[config.mk]
export PLATFORM = ihp-sg13g2
export DESIGN_NAME = mem_bus_arbiter
export DESIGN_NICKNAME = d
export VERILOG_FILES = /design/src/rtl/mem_bus_arbiter.sv
export SDC_FILE = /design/constraint.sdc
export NUM_CORES = 1
export LEC_CHECK = 0
export BUFFER_PORTS_ARGS = -buffer_cell sg13g2_buf_2
export CAP_MARGIN = 40
export CORE_ASPECT_RATIO = 1.75
export CORE_MARGIN = 24
export CORE_UTILIZATION = 30
export CTS_CLUSTER_DIAMETER = 80
export DETAILED_ROUTE_END_ITERATION = 6
export MAX_ROUTING_LAYER = Metal4
export PLACE_DENSITY = 0.78
export SLEW_MARGIN = 25
export SYNTH_ARGS = -nofsm -noshare
export SYNTH_HDL_FRONTEND = slang
export SYNTH_SLANG_ARGS = --single-unit
[constraint.sdc]
create_clock -name clk -period 2.37 [get_ports clk]
set_input_delay 0.3555 -clock clk [delete_from_list [all_inputs] [get_ports clk]]
set_output_delay 0.3555 -clock clk [all_outputs]
set_load 0.1 [all_outputs]
[src/rtl/mem_bus_arbiter.sv]
// mem_bus_arbiter: round-robin two-master arbiter for one memory port, with slave timeout and holdoff
module mem_bus_arbiter #(
  parameter int ADDR_WIDTH     = 32,
  parameter int DATA_WIDTH     = 32,
  parameter int TIMEOUT_CYCLES = 255
) (
  input  logic                  clk,
  input  logic                  rst_n,
  input  logic                  m0_read,
  input  logic                  m0_write,
  input  logic [ADDR_WIDTH-1:0] m0_address,
  input  logic [DATA_WIDTH-1:0] m0_write_data,
  output logic [DATA_WIDTH-1:0] m0_read_data,
  output logic                  m0_response,
  output logic                  m0_error,
  input  logic                  m1_read,
  input  logic                  m1_write,
  input  logic [ADDR_WIDTH-1:0] m1_address,
  input  logic [DATA_WIDTH-1:0] m1_write_data,
  output logic [DATA_WIDTH-1:0] m1_read_data,
  output logic                  m1_response,
  output logic                  m1_error,
  output logic                  s_read,
  output logic                  s_write,
  output logic [ADDR_WIDTH-1:0] s_address,
  output logic [DATA_WIDTH-1:0] s_write_data,
  input  logic [DATA_WIDTH-1:0] s_read_data,
  input  logic                  s_response
);
  localparam int CW = TIMEOUT_CYCLES > 1 ? $clog2(TIMEOUT_CYCLES) : 1;
  typedef enum logic [1:0] {IDLE, GRANT0, GRANT1, HOLDOFF} state_t;
  state_t          state;
  logic            last_grant;
  logic [CW-1:0]   cnt;
  logic            req0, req1, g0, g1, granted, timeout, done, sel;
  assign req0    = m0_read | m0_write;
  assign req1    = m1_read | m1_write;
  assign g0      = state == GRANT0;
  assign g1      = state == GRANT1;
  assign granted = g0 | g1;
  // a same-cycle slave response beats timeout expiry
  assign timeout = granted && !s_response && TIMEOUT_CYCLES != 0 && cnt == CW'(TIMEOUT_CYCLES - 1);
  assign done    = granted && (s_response || timeout);
  assign sel     = req1 && (!req0 || !last_grant);
  always_comb begin
    s_write      = g0 ? m0_write : g1 ? m1_write : 1'b0;
    s_read       = g0 ? m0_read & ~m0_write : g1 ? m1_read & ~m1_write : 1'b0;
    s_address    = g0 ? m0_address : g1 ? m1_address : '0;
    s_write_data = g0 ? m0_write_data : g1 ? m1_write_data : '0;
    m0_response  = g0 & done;
    m1_response  = g1 & done;
    m0_error     = g0 & timeout;
    m1_error     = g1 & timeout;
    m0_read_data = (g0 & s_response) ? s_read_data : '0;
    m1_read_data = (g1 & s_response) ? s_read_data : '0;
  end
  always_ff @(posedge clk or negedge rst_n) begin
    if (!rst_n) begin
      state      <= IDLE;
      last_grant <= 1'b1;
      cnt        <= '0;
    end else begin
      case (state)
        IDLE: if (req0 | req1) begin
          state      <= sel ? GRANT1 : GRANT0;
          last_grant <= sel;
          cnt        <= '0;
        end
        GRANT0, GRANT1: begin
          state <= done ? HOLDOFF : state;
          cnt   <= done ? '0 : cnt + 1'b1;
        end
        default: state <= IDLE;
      endcase
    end
  end
endmodule
==> results.sh, run 1 <==
export IMPL_timing_clock_skew_ps=1.049
export IMPL_netlist_area_um2=3286
export IMPL_cts_sink_cnt=11
export IMPL_routed_wire_length_per_instance_um=30.34
export IMPL_dieWidth_um=127.1
export IMPL_layout_drive_gt1_share_pct=50.24
export IMPL_hold_violations=0
export IMPL_finalWorstPathRequiredPeriod_ps=1893
export IMPL_syn_num_nets=474
export IMPL_avg_inst_size_synth_um2=10.70
export IMPL_post_layout_nonfiller_instances=619
export IMPL_htree_levels=1
export IMPL_clockPowerShare_pct=2.1
export IMPL_post_route_period_util_pct=79.89
export IMPL_timing_hold_worst_class="flip-flop to flip-flop"
export IMPL_seq_area_um2=538.9
export IMPL_io_buffer_count=300
export IMPL_crit_path_cell_trace="nor2b_2, buf_1, buf_1, buf_1, a22oi_1, inv_1, buf_2"
export IMPL_core_area_um2=10410
export IMPL_post_cts_setup_buffer_count=0
export IMPL_maximum_number_of_pins_on_one_net_before_global_route_repair=9
export IMPL_cts_inserted_buffers=3
export IMPL_start_kind="flip-flop"
export IMPL_clock_latency_ps=170
export IMPL_tritoncts="built"
export IMPL_top_level_ports=301
export IMPL_arrival_ps=1540
export IMPL_power_switching_share_pct=73.85
export IMPL_drt_pass1_iter_count=4
export IMPL_multiInputGateArea_um2=2012
export IMPL_yosys_warnings=1
export IMPL_mostFrequentLayoutCell="sg13g2_buf_2"
export IMPL_final_hold_worst_slack_ps=315.8
export IMPL_drc_errors=0
export IMPL_num_rows=35
export IMPL_drt_iter0_markers=187
export IMPL_netSwitchingPower_uw=3148
export IMPL_ys_types=30
export IMPL_pre_cts_ws_ps=663.9
export IMPL_worst_setup_path_end_kind="output pin"
export IMPL_cpLargestDelayFamily="buffers and inverters"
export IMPL_cap_viol_max_count=0
export IMPL_cpMostUsedCell="sg13g2_buf_1"
export IMPL_cts_repair_resized=0
export IMPL_grt_setup_unrepaired="no"
export IMPL_dieArea_um2=23700
export IMPL_synth_yosys_seq_area_share_pct=16.41
export IMPL_dr_total_vias=3223
export IMPL_timing_final_ws_setup_ps=476.7
export IMPL_irDropWorstVdd_v=0.007971
export IMPL_worst_path_max_fanout=8
export IMPL_worst_path_max_delay_cell="sg13g2_dfrbpq_1"
export IMPL_clock_fmax_mhz=528.2
export IMPL_total_gr_overflow=0
export IMPL_pins_over_their_fanout_limit=0
export IMPL_final_max_slew_violation_count=0
export IMPL_power_sequential_fraction_pct=8.0
export IMPL_place_detailed_hpwl_mm=17.24
export IMPL_gp_routability_congestion=0.8711
export IMPL_antenna_violations_before_repair=0
export IMPL_worstMarginPinSlew_ps=385.9
export IMPL_syn_to_final_growth_pct=80.95
export IMPL_status="completed"
export IMPL_postRouteWirelength_mm=18.78
export IMPL_routed_vias_inst=5.207
export IMPL_timing_worst_setup_path_type="flip-flop to output pin"
export IMPL_slew_limit_headroom_pct=84.61
export IMPL_route_antenna_remaining_nets=0
export IMPL_syn_inst=307
export IMPL_floorplan_tapcells=0
export IMPL_clock_path_buffers=2
export IMPL_first_global_vias=3133
export IMPL_total_negative_slack_ps=0
export IMPL_p_leak_uw=0.3211
export IMPL_fin_nets=787
export IMPL_clock_root_buffer="sg13g2_buf_4"
export IMPL_critical_path_n_buffers_inverters=5
export IMPL_grt_first_pass_wirelength_mm=25.18
export IMPL_critPathMaxStageDelay_ps=260
export IMPL_synth_ff_latch_count=11
export IMPL_layout_cells_most_common_list="sg13g2_buf_2, sg13g2_inv_1, sg13g2_a22oi_1"
export IMPL_dpl_cell_count=615
export IMPL_clk_transition_reported_paths_ps=40
export IMPL_grt_util_all_layers_pct=13.96
export IMPL_power_share_combinational_pct=89.8
export IMPL_setup_viol_count_final=0
export IMPL_hold_buffers=0
export IMPL_total_of_fill_cells_in_the_finished_design=632
export IMPL_timing_critical_path_required_ps=2010
export IMPL_powerDensity_nw_per_um2=717.0
export IMPL_diodes=0
export IMPL_initial_core_utilization_pct=31.55
export IMPL_power_report_internal_total_uw=1114
export IMPL_die_h_um=186.4
[cells in the mapped netlist]
library cell | number | share of area [%]
sg13g2_and3_1 | 1 | 0.39
sg13g2_nor2_1 | 6 | 1.3
sg13g2_nand4_1 | 5 | 1.7
sg13g2_buf_1 | 10 | 2.2
sg13g2_and4_1 | 2 | 0.88
sg13g2_buf_8 | 7 | 5.0
sg13g2_buf_2 | 5 | 1.4
sg13g2_nor2b_1 | 3 | 0.83
sg13g2_buf_4 | 1 | 0.44
sg13g2_nand2b_2 | 2 | 0.88
sg13g2_nand3b_1 | 2 | 0.77
sg13g2_buf_16 | 1 | 1.4
sg13g2_nand2b_1 | 1 | 0.28
sg13g2_or2_1 | 3 | 0.83
sg13g2_nand3_1 | 9 | 2.5
sg13g2_a21oi_1 | 9 | 2.5
sg13g2_a221oi_1 | 1 | 0.44
sg13g2_a21oi_2 | 2 | 0.88
sg13g2_mux2_2 | 1 | 0.61
sg13g2_a21o_1 | 3 | 1.2
sg13g2_or3_1 | 1 | 0.39
sg13g2_nor2_2 | 2 | 0.66
sg13g2_inv_1 | 72 | 12
sg13g2_nand2_1 | 4 | 0.88
sg13g2_nor4_1 | 1 | 0.33
sg13g2_dfrbpq_1 | 11 | 16
sg13g2_nor2b_2 | 1 | 0.39
sg13g2_and2_1 | 66 | 18
sg13g2_a22oi_1 | 68 | 22
sg13g2_o21ai_1 | 7 | 1.9
[area by class of cell]
class                      count  area share [%]
clock buffer                   3          0.7324
clock inverter                 1         0.09155
inverter                      72           6.591
multi-input combinational    200           33.84
sequential                    11           9.063
timing repair buffer         332           49.68
[worst reg2reg max path, stage delays in order (launching register included)]
cell and delay (ps):
sg13g2_dfrbpq_1 230, sg13g2_nor2b_1 270, sg13g2_buf_1 230, sg13g2_o21ai_1 150, sg13g2_a221oi_1 120, sg13g2_a21o_1 110
[path summary, 6_finish.rpt]
| check | from | end | slack (ps) | cells past startpoint |
|---|---|---|---|---|
| setup / recovery | state[0] | s_write_data[6] | 480 | 7 |
| max in group asynchronous | rst_n | last_grant | 1680 | 2 |
| min in group asynchronous | rst_n | cnt[4] | 380 | 1 |
| hold reg to reg | cnt[6] | cnt[6] | 320 | 2 |
| setup reg to reg | state[1] | cnt[3] | 1140 | 5 |
| hold / removal | cnt[6] | cnt[6] | 320 | 2 |
[layer usage]
metal	part of all wire (%)	routed length (um)	track usage [%]	vias up
Metal5	0	0	-	-
Metal3	49	9268	16.93	86
Metal2	47	8898	23.64	1484
Metal1	-	-	-	1653
Metal4	3.3	614	0.3982	0
[registers in the layout (all words and copies together), names as in the netlist]
register and flops:
cnt 8, last_grant 1, state 2
[per-stage QoR]
stage               total power [uW]  util (%)  instance area [um2]
floorplan                       3469         -                 3286
global placement                4136     56.62                 5897
detailed placement              4165     56.62                 5897
CTS                             4261     57.09                 5946
global route                    4423     57.09                 5946
finish                          4263     57.09                 5946
[cell families after synthesis]
family | count (synthesis) | synth area share [%]
DFF | 11 | 16.41
AOI/OAI and AO/OA | 90 | 29.38
buffers and inverters | 96 | 22.38
and+or+nand+nor | 109 | 31.22
muxes | 1 | 0.6079
[power groups by stage]
stage                     combinational (uW)  sequential [uW]  clock, uW
after floorplan                         3130              338          0
after global placement                  3790              343          0
after detailed placement                3820              346          0
after CTS                               3830              343       91.8
after global routing                    3980              349       98.0
final                                   3830              342       90.9
Power figures use the tool's default switching activity.
==> run 2: changes to the inputs <==
PLACE_DENSITY = 0.81   (was 0.78)
clock period = 1.68 ns   (was 2.37 ns; I/O delays follow)
==> results.sh, run 2 (synthesis results as in run 1) <==
export IMPL_status="completed"
export IMPL_arrival_ps=1320
export IMPL_clockPowerShare_pct=1.9
export IMPL_clock_fmax_mhz=638.1
export IMPL_routed_vias_inst=5.323
export IMPL_post_route_period_util_pct=93.28
export IMPL_hold_violations=0
export IMPL_timing_clock_skew_ps=2.937
export IMPL_htree_levels=1
export IMPL_dpl_cell_count=624
export IMPL_die_h_um=186.4
export IMPL_dieWidth_um=127.1
export IMPL_place_detailed_hpwl_mm=17.74
export IMPL_fin_nets=797
export IMPL_multiInputGateArea_um2=2012
export IMPL_worstMarginPinSlew_ps=360.0
export IMPL_worst_setup_path_end_kind="output pin"
export IMPL_final_max_slew_violation_count=0
export IMPL_route_antenna_remaining_nets=0
export IMPL_postRouteWirelength_mm=19.26
export IMPL_first_global_vias=3195
export IMPL_finalWorstPathRequiredPeriod_ps=1567
export IMPL_max_reg_flops=8
export IMPL_layout_cells_most_common_list="sg13g2_buf_2, sg13g2_inv_1, sg13g2_a22oi_1"
export IMPL_p_leak_uw=0.3025
export IMPL_top_level_ports=301
export IMPL_clk_transition_reported_paths_ps=40
export IMPL_reg_largest_list="cnt x8, state x2, last_grant x1"
export IMPL_clock_latency_ps=170
export IMPL_cpMostUsedCell="sg13g2_buf_1"
export IMPL_clock_root_buffer="sg13g2_buf_4"
export IMPL_post_layout_nonfiller_instances=629
export IMPL_layout_drive_gt1_share_pct=49.76
export IMPL_final_hold_worst_slack_ps=296.3
export IMPL_total_negative_slack_ps=0
export IMPL_power_report_internal_total_uw=1992
export IMPL_cpLargestDelayFamily="buffers and inverters"
export IMPL_drt_iter0_markers=229
export IMPL_dieArea_um2=23700
export IMPL_syn_to_final_growth_pct=96.91
export IMPL_timing_critical_path_required_ps=1430
export IMPL_grt_first_pass_wirelength_mm=25.72
export IMPL_tritoncts="built"
export IMPL_worst_path_max_fanout=8
export IMPL_total_gr_overflow=0
export IMPL_num_rows=35
export IMPL_grt_util_all_layers_pct=14.25
export IMPL_crit_path_cell_trace="nor2b_2, buf_1, buf_1, a22oi_1, inv_1, buf_2"
export IMPL_cts_inserted_buffers=3
export IMPL_io_buffer_count=300
export IMPL_clock_path_buffers=2
export IMPL_timing_worst_setup_path_type="flip-flop to output pin"
export IMPL_mostFrequentLayoutCell="sg13g2_buf_2"
export IMPL_power_share_combinational_pct=90.7
export IMPL_top_register="cnt"
export IMPL_drc_errors=0
export IMPL_pins_over_their_fanout_limit=0
export IMPL_initial_core_utilization_pct=31.55
export IMPL_slew_limit_headroom_pct=85.64
export IMPL_total_of_fill_cells_in_the_finished_design=595
export IMPL_irDropWorstVdd_v=0.009038
export IMPL_seq_area_um2=538.9
export IMPL_gp_routability_congestion=0.8588
export IMPL_start_kind="flip-flop"
export IMPL_worst_hold_startpoint="cnt[6]"
export IMPL_floorplan_tapcells=0
export IMPL_antenna_violations_before_repair=0
export IMPL_drt_pass1_iter_count=5
export IMPL_timing_hold_worst_class="flip-flop to flip-flop"
export IMPL_utilization_pct=62.13
export IMPL_setup_viol_count_final=0
export IMPL_routed_wire_length_per_instance_um=30.61
export IMPL_worst_path_stages=6
export IMPL_critPathMaxStageDelay_ps=260
export IMPL_worst_path_max_delay_cell="sg13g2_dfrbpq_1"
export IMPL_total_power_uw=6541
export IMPL_r2r_start="cnt[1]"
export IMPL_grt_setup_unrepaired="no"
export IMPL_critPathLaunch="state[0]"
export IMPL_maximum_number_of_pins_on_one_net_before_global_route_repair=9
export IMPL_power_switching_share_pct=69.54
export IMPL_powerDensity_nw_per_um2=1011
export IMPL_reg2reg_setup_slack_ps=490
export IMPL_power_sequential_fraction_pct=7.4
export IMPL_critical_path_n_buffers_inverters=4
export IMPL_dr_total_vias=3348
export IMPL_cts_sink_cnt=11
export IMPL_core_area_um2=10410
export IMPL_diodes=0
export IMPL_reg2regPathDepth=4
export IMPL_cap_viol_max_count=0
export IMPL_netSwitchingPower_uw=4549
export IMPL_min_path_cells=2
## run 2: cell count changes in the layout (fill, tap and decap cells not counted)
cell	delta
sg13g2_buf_16	+11
sg13g2_buf_4	+1
sg13g2_buf_2	-13
sg13g2_buf_8	+3
sg13g2_buf_1	+8
## run 2: path summary, 6_finish.rpt
path	to
min reg2reg	cnt[6]
max in group asynchronous	cnt[6]
max	s_address[21]
min	cnt[6]
min in group asynchronous	cnt[3]
max reg2reg	state[1]
## run 2: power by group through the flow
stage | clock (uW) | sequential (uW) | combinational (uW)
after detailed placement | 0 | 487 | 5910
after CTS | 129 | 482 | 5920
final | 127 | 483 | 5930
after floorplan | 0 | 476 | 4420
after global placement | 0 | 481 | 5860
after global routing | 138 | 488 | 6150
## run 2: cell type report
cell class / instances / area share (%)
inverters: 72 / 6.057
flip-flops and latches: 11 / 8.329
repair buffers: 342 / 53.76
clock inverters: 1 / 0.08413
multi-input cells: 200 / 31.10
clock buffers: 3 / 0.6730
## run 2: metal layers
| layer | vias up | wire, um | GRT usage, % |
|---|---|---|---|
| Metal5 | - | 0 | - |
| Metal4 | 0 | 876 | 0.2589 |
| Metal3 | 146 | 9375 | 17.13 |
| Metal2 | 1526 | 9004 | 24.49 |
| Metal1 | 1676 | - | - |
## run 2: repair_timing
action,CTS,global route
endpoints found under the hold margin,0,0
gates resized for setup,0,1
setup buffers,0,1
setup endpoints to repair,0,3
hold buffers,0,0
## run 2: per-stage QoR
step | setup slack (ps) | instance area [um2]
floorplan | 86.41 | 3286
global placement | 321.0 | 6405
detailed placement | 301.1 | 6405
CTS | 106.6 | 6454
global route | 0.6457 | 6470
finish | 113.0 | 6470
## run 2: worst min-delay path, delay by kind of cell (launching register included)
| family | cells | cell delay [ps] |
|---|---|---|
| DFF | 1 | 190 |
| buffers and inverters | 1 | 40 |
| AOI/OAI and AO/OA | 1 | 40 |
==> run 3: changes to the inputs <==
CORE_MARGIN = unset   (was 24)
SETUP_SLACK_MARGIN = 0.2   (was unset)
==> results.sh, run 3 (synthesis results as in run 1) <==
export IMPL_layout_cells_most_common_list="sg13g2_buf_2, sg13g2_buf_4, sg13g2_inv_1"
export IMPL_total_gr_overflow=0
export IMPL_metal3_wirelength_mm=7.987
export IMPL_start_kind="flip-flop"
export IMPL_core_area_um2=10710
export IMPL_total_negative_slack_ps=0
export IMPL_drt_metal2_wl_mm=9.395
export IMPL_clock_fmax_mhz=680.3
export IMPL_timing_clock_skew_ps=0.3064
export IMPL_die_h_um=173.4
export IMPL_first_global_vias=3245
export IMPL_postRouteWirelength_mm=18.48
export IMPL_cpLargestDelayFamily="simple AND/OR/NAND/NOR gates"
export IMPL_pins_over_their_fanout_limit=0
export IMPL_drc_errors=0
export IMPL_initial_core_utilization_pct=30.67
export IMPL_setup_viol_count_final=0
export IMPL_powerDensity_nw_per_um2=963.6
export IMPL_top_level_ports=301
export IMPL_cts_sink_cnt=11
export IMPL_final_max_slew_violation_count=0
export IMPL_dieWidth_um=114.1
export IMPL_dieArea_um2=19790
export IMPL_top_register="cnt"
export IMPL_status="completed"
export IMPL_cap_viol_max_count=0
export IMPL_gp_routability_congestion=0.7890
export IMPL_hold_violations=0
export IMPL_critPathMaxStageDelay_ps=210
export IMPL_timing_critical_path_required_ps=1430
export IMPL_irDropWorstVdd_v=0.01286
export IMPL_p_leak_uw=0.3065
export IMPL_maximum_number_of_pins_on_one_net_before_global_route_repair=9
export IMPL_worstMarginPinSlew_ps=402.3
export IMPL_arrival_ps=1220
export IMPL_grt_util_all_layers_pct=15.55
export IMPL_tritoncts="built"
export IMPL_clock_root_buffer="sg13g2_buf_4"
export IMPL_reg_largest_list="cnt x8, state x2, last_grant x1"
export IMPL_num_rows=36
export IMPL_clk_transition_reported_paths_ps=40
export IMPL_total_of_fill_cells_in_the_finished_design=541
export IMPL_dr_wl_metal4_mm=1.094
export IMPL_worst_path_max_delay_cell="sg13g2_dfrbpq_2"
export IMPL_reg2reg_setup_slack_ps=240
export IMPL_syn_to_final_growth_pct=115.1
export IMPL_timing_hold_worst_class="flip-flop to flip-flop"
export IMPL_slew_limit_headroom_pct=83.96
export IMPL_finalWorstPathRequiredPeriod_ps=1470
export IMPL_max_reg_flops=8
export IMPL_post_route_period_util_pct=87.50
export IMPL_post_layout_nonfiller_instances=650
export IMPL_dpl_cell_count=622
export IMPL_worst_setup_path_end_kind="output pin"
export IMPL_worst_path_max_fanout=4
export IMPL_drt_iter0_markers=236
export IMPL_floorplan_tapcells=0
export IMPL_fin_nets=818
export IMPL_timing_worst_setup_path_type="flip-flop to output pin"
export IMPL_route_antenna_remaining_nets=0
export IMPL_clock_path_buffers=2
export IMPL_clock_latency_ps=170
export IMPL_diodes=0
export IMPL_dr_total_vias=3563
export IMPL_hold_buffers=0
export IMPL_antenna_violations_before_repair=0
export IMPL_htree_levels=1
export IMPL_crit_path_cell_trace="and4_1, and3_1, nand3_1, buf_1, a21oi_2, buf_8"
export IMPL_routed_wire_length_per_instance_um=28.43
export IMPL_cts_inserted_buffers=3
export IMPL_routed_vias_inst=5.482
export IMPL_critical_path_n_buffers_inverters=2
export IMPL_grt_first_pass_wirelength_mm=25.19
export IMPL_grt_setup_unrepaired="yes"
export IMPL_layout_drive_gt1_share_pct=52.31
export IMPL_mostFrequentLayoutCell="sg13g2_buf_2"
export IMPL_drt_pass1_iter_count=4
export IMPL_place_detailed_hpwl_mm=15.48
export IMPL_io_buffer_count=300
## run 3: final timing paths
check / startpoint / to / cells after the start
worst max-delay path: cnt[1] / m1_response / 6
worst min-delay path: cnt[6] / cnt[6] / 2
worst max register to register: cnt[1] / cnt[3] / 12
worst min register to register: cnt[6] / cnt[6] / 2
max in group asynchronous: rst_n / last_grant / 2
min in group asynchronous: rst_n / cnt[2] / 1
## run 3: layout make-up
type	count	area, um2	share of cell area, %
Timing Repair Buffer	363	4048	57.26
Clock buffer	3	43.55	0.6160
Inverter	72	395.5	5.595
Clock inverter	1	5.443	0.07700
Sequential cell	11	547.9	7.752
Multi-Input combinational cell	200	2029	28.70
## run 3: timing repair
item                       4_1_cts  5_1_grt
cloned                           0        0
gates resized for setup         95       25
pin swaps                        0        5
setup buffers                    2       22
setup endpoints to repair      103      128
## run 3: through the flow
stage	power (uW)	hold slack (ps)	worst slack [ps]	utilization (%)	instance area [um2]
after floorplan	4893	262.1	86.41	-	3286
after global placement	6146	279.9	327.9	58.25	6240
after detailed placement	6208	285.7	267.6	58.25	6240
after CTS	6625	298.8	164.2	63.43	6795
after global routing	7018	303.8	126.0	65.99	7069
final	6812	301.6	210.1	65.99	7069
## run 3: worst min-delay path, delay by kind of cell (launching register included)
family          cells  cell delay [ps]
compound gates      1               50
buf+inv             1               30
flops               1              190
## run 3: per-layer routing
metal   vias to the layer above  part of all wire, %  track usage (%)
Metal1                     1716                    -                -
Metal5                        -                    0                -
Metal3                      172                   43            16.69
Metal2                     1675                   51            29.52
Metal4                        0                  5.9           0.1821
## run 3: power breakdown
group / switching [uW] / total [uW] / internal [uW]
combinational: 4490 / 6210 / 1720
clock: 56.3 / 124 / 67.4
sequential: 37.0 / 481 / 444
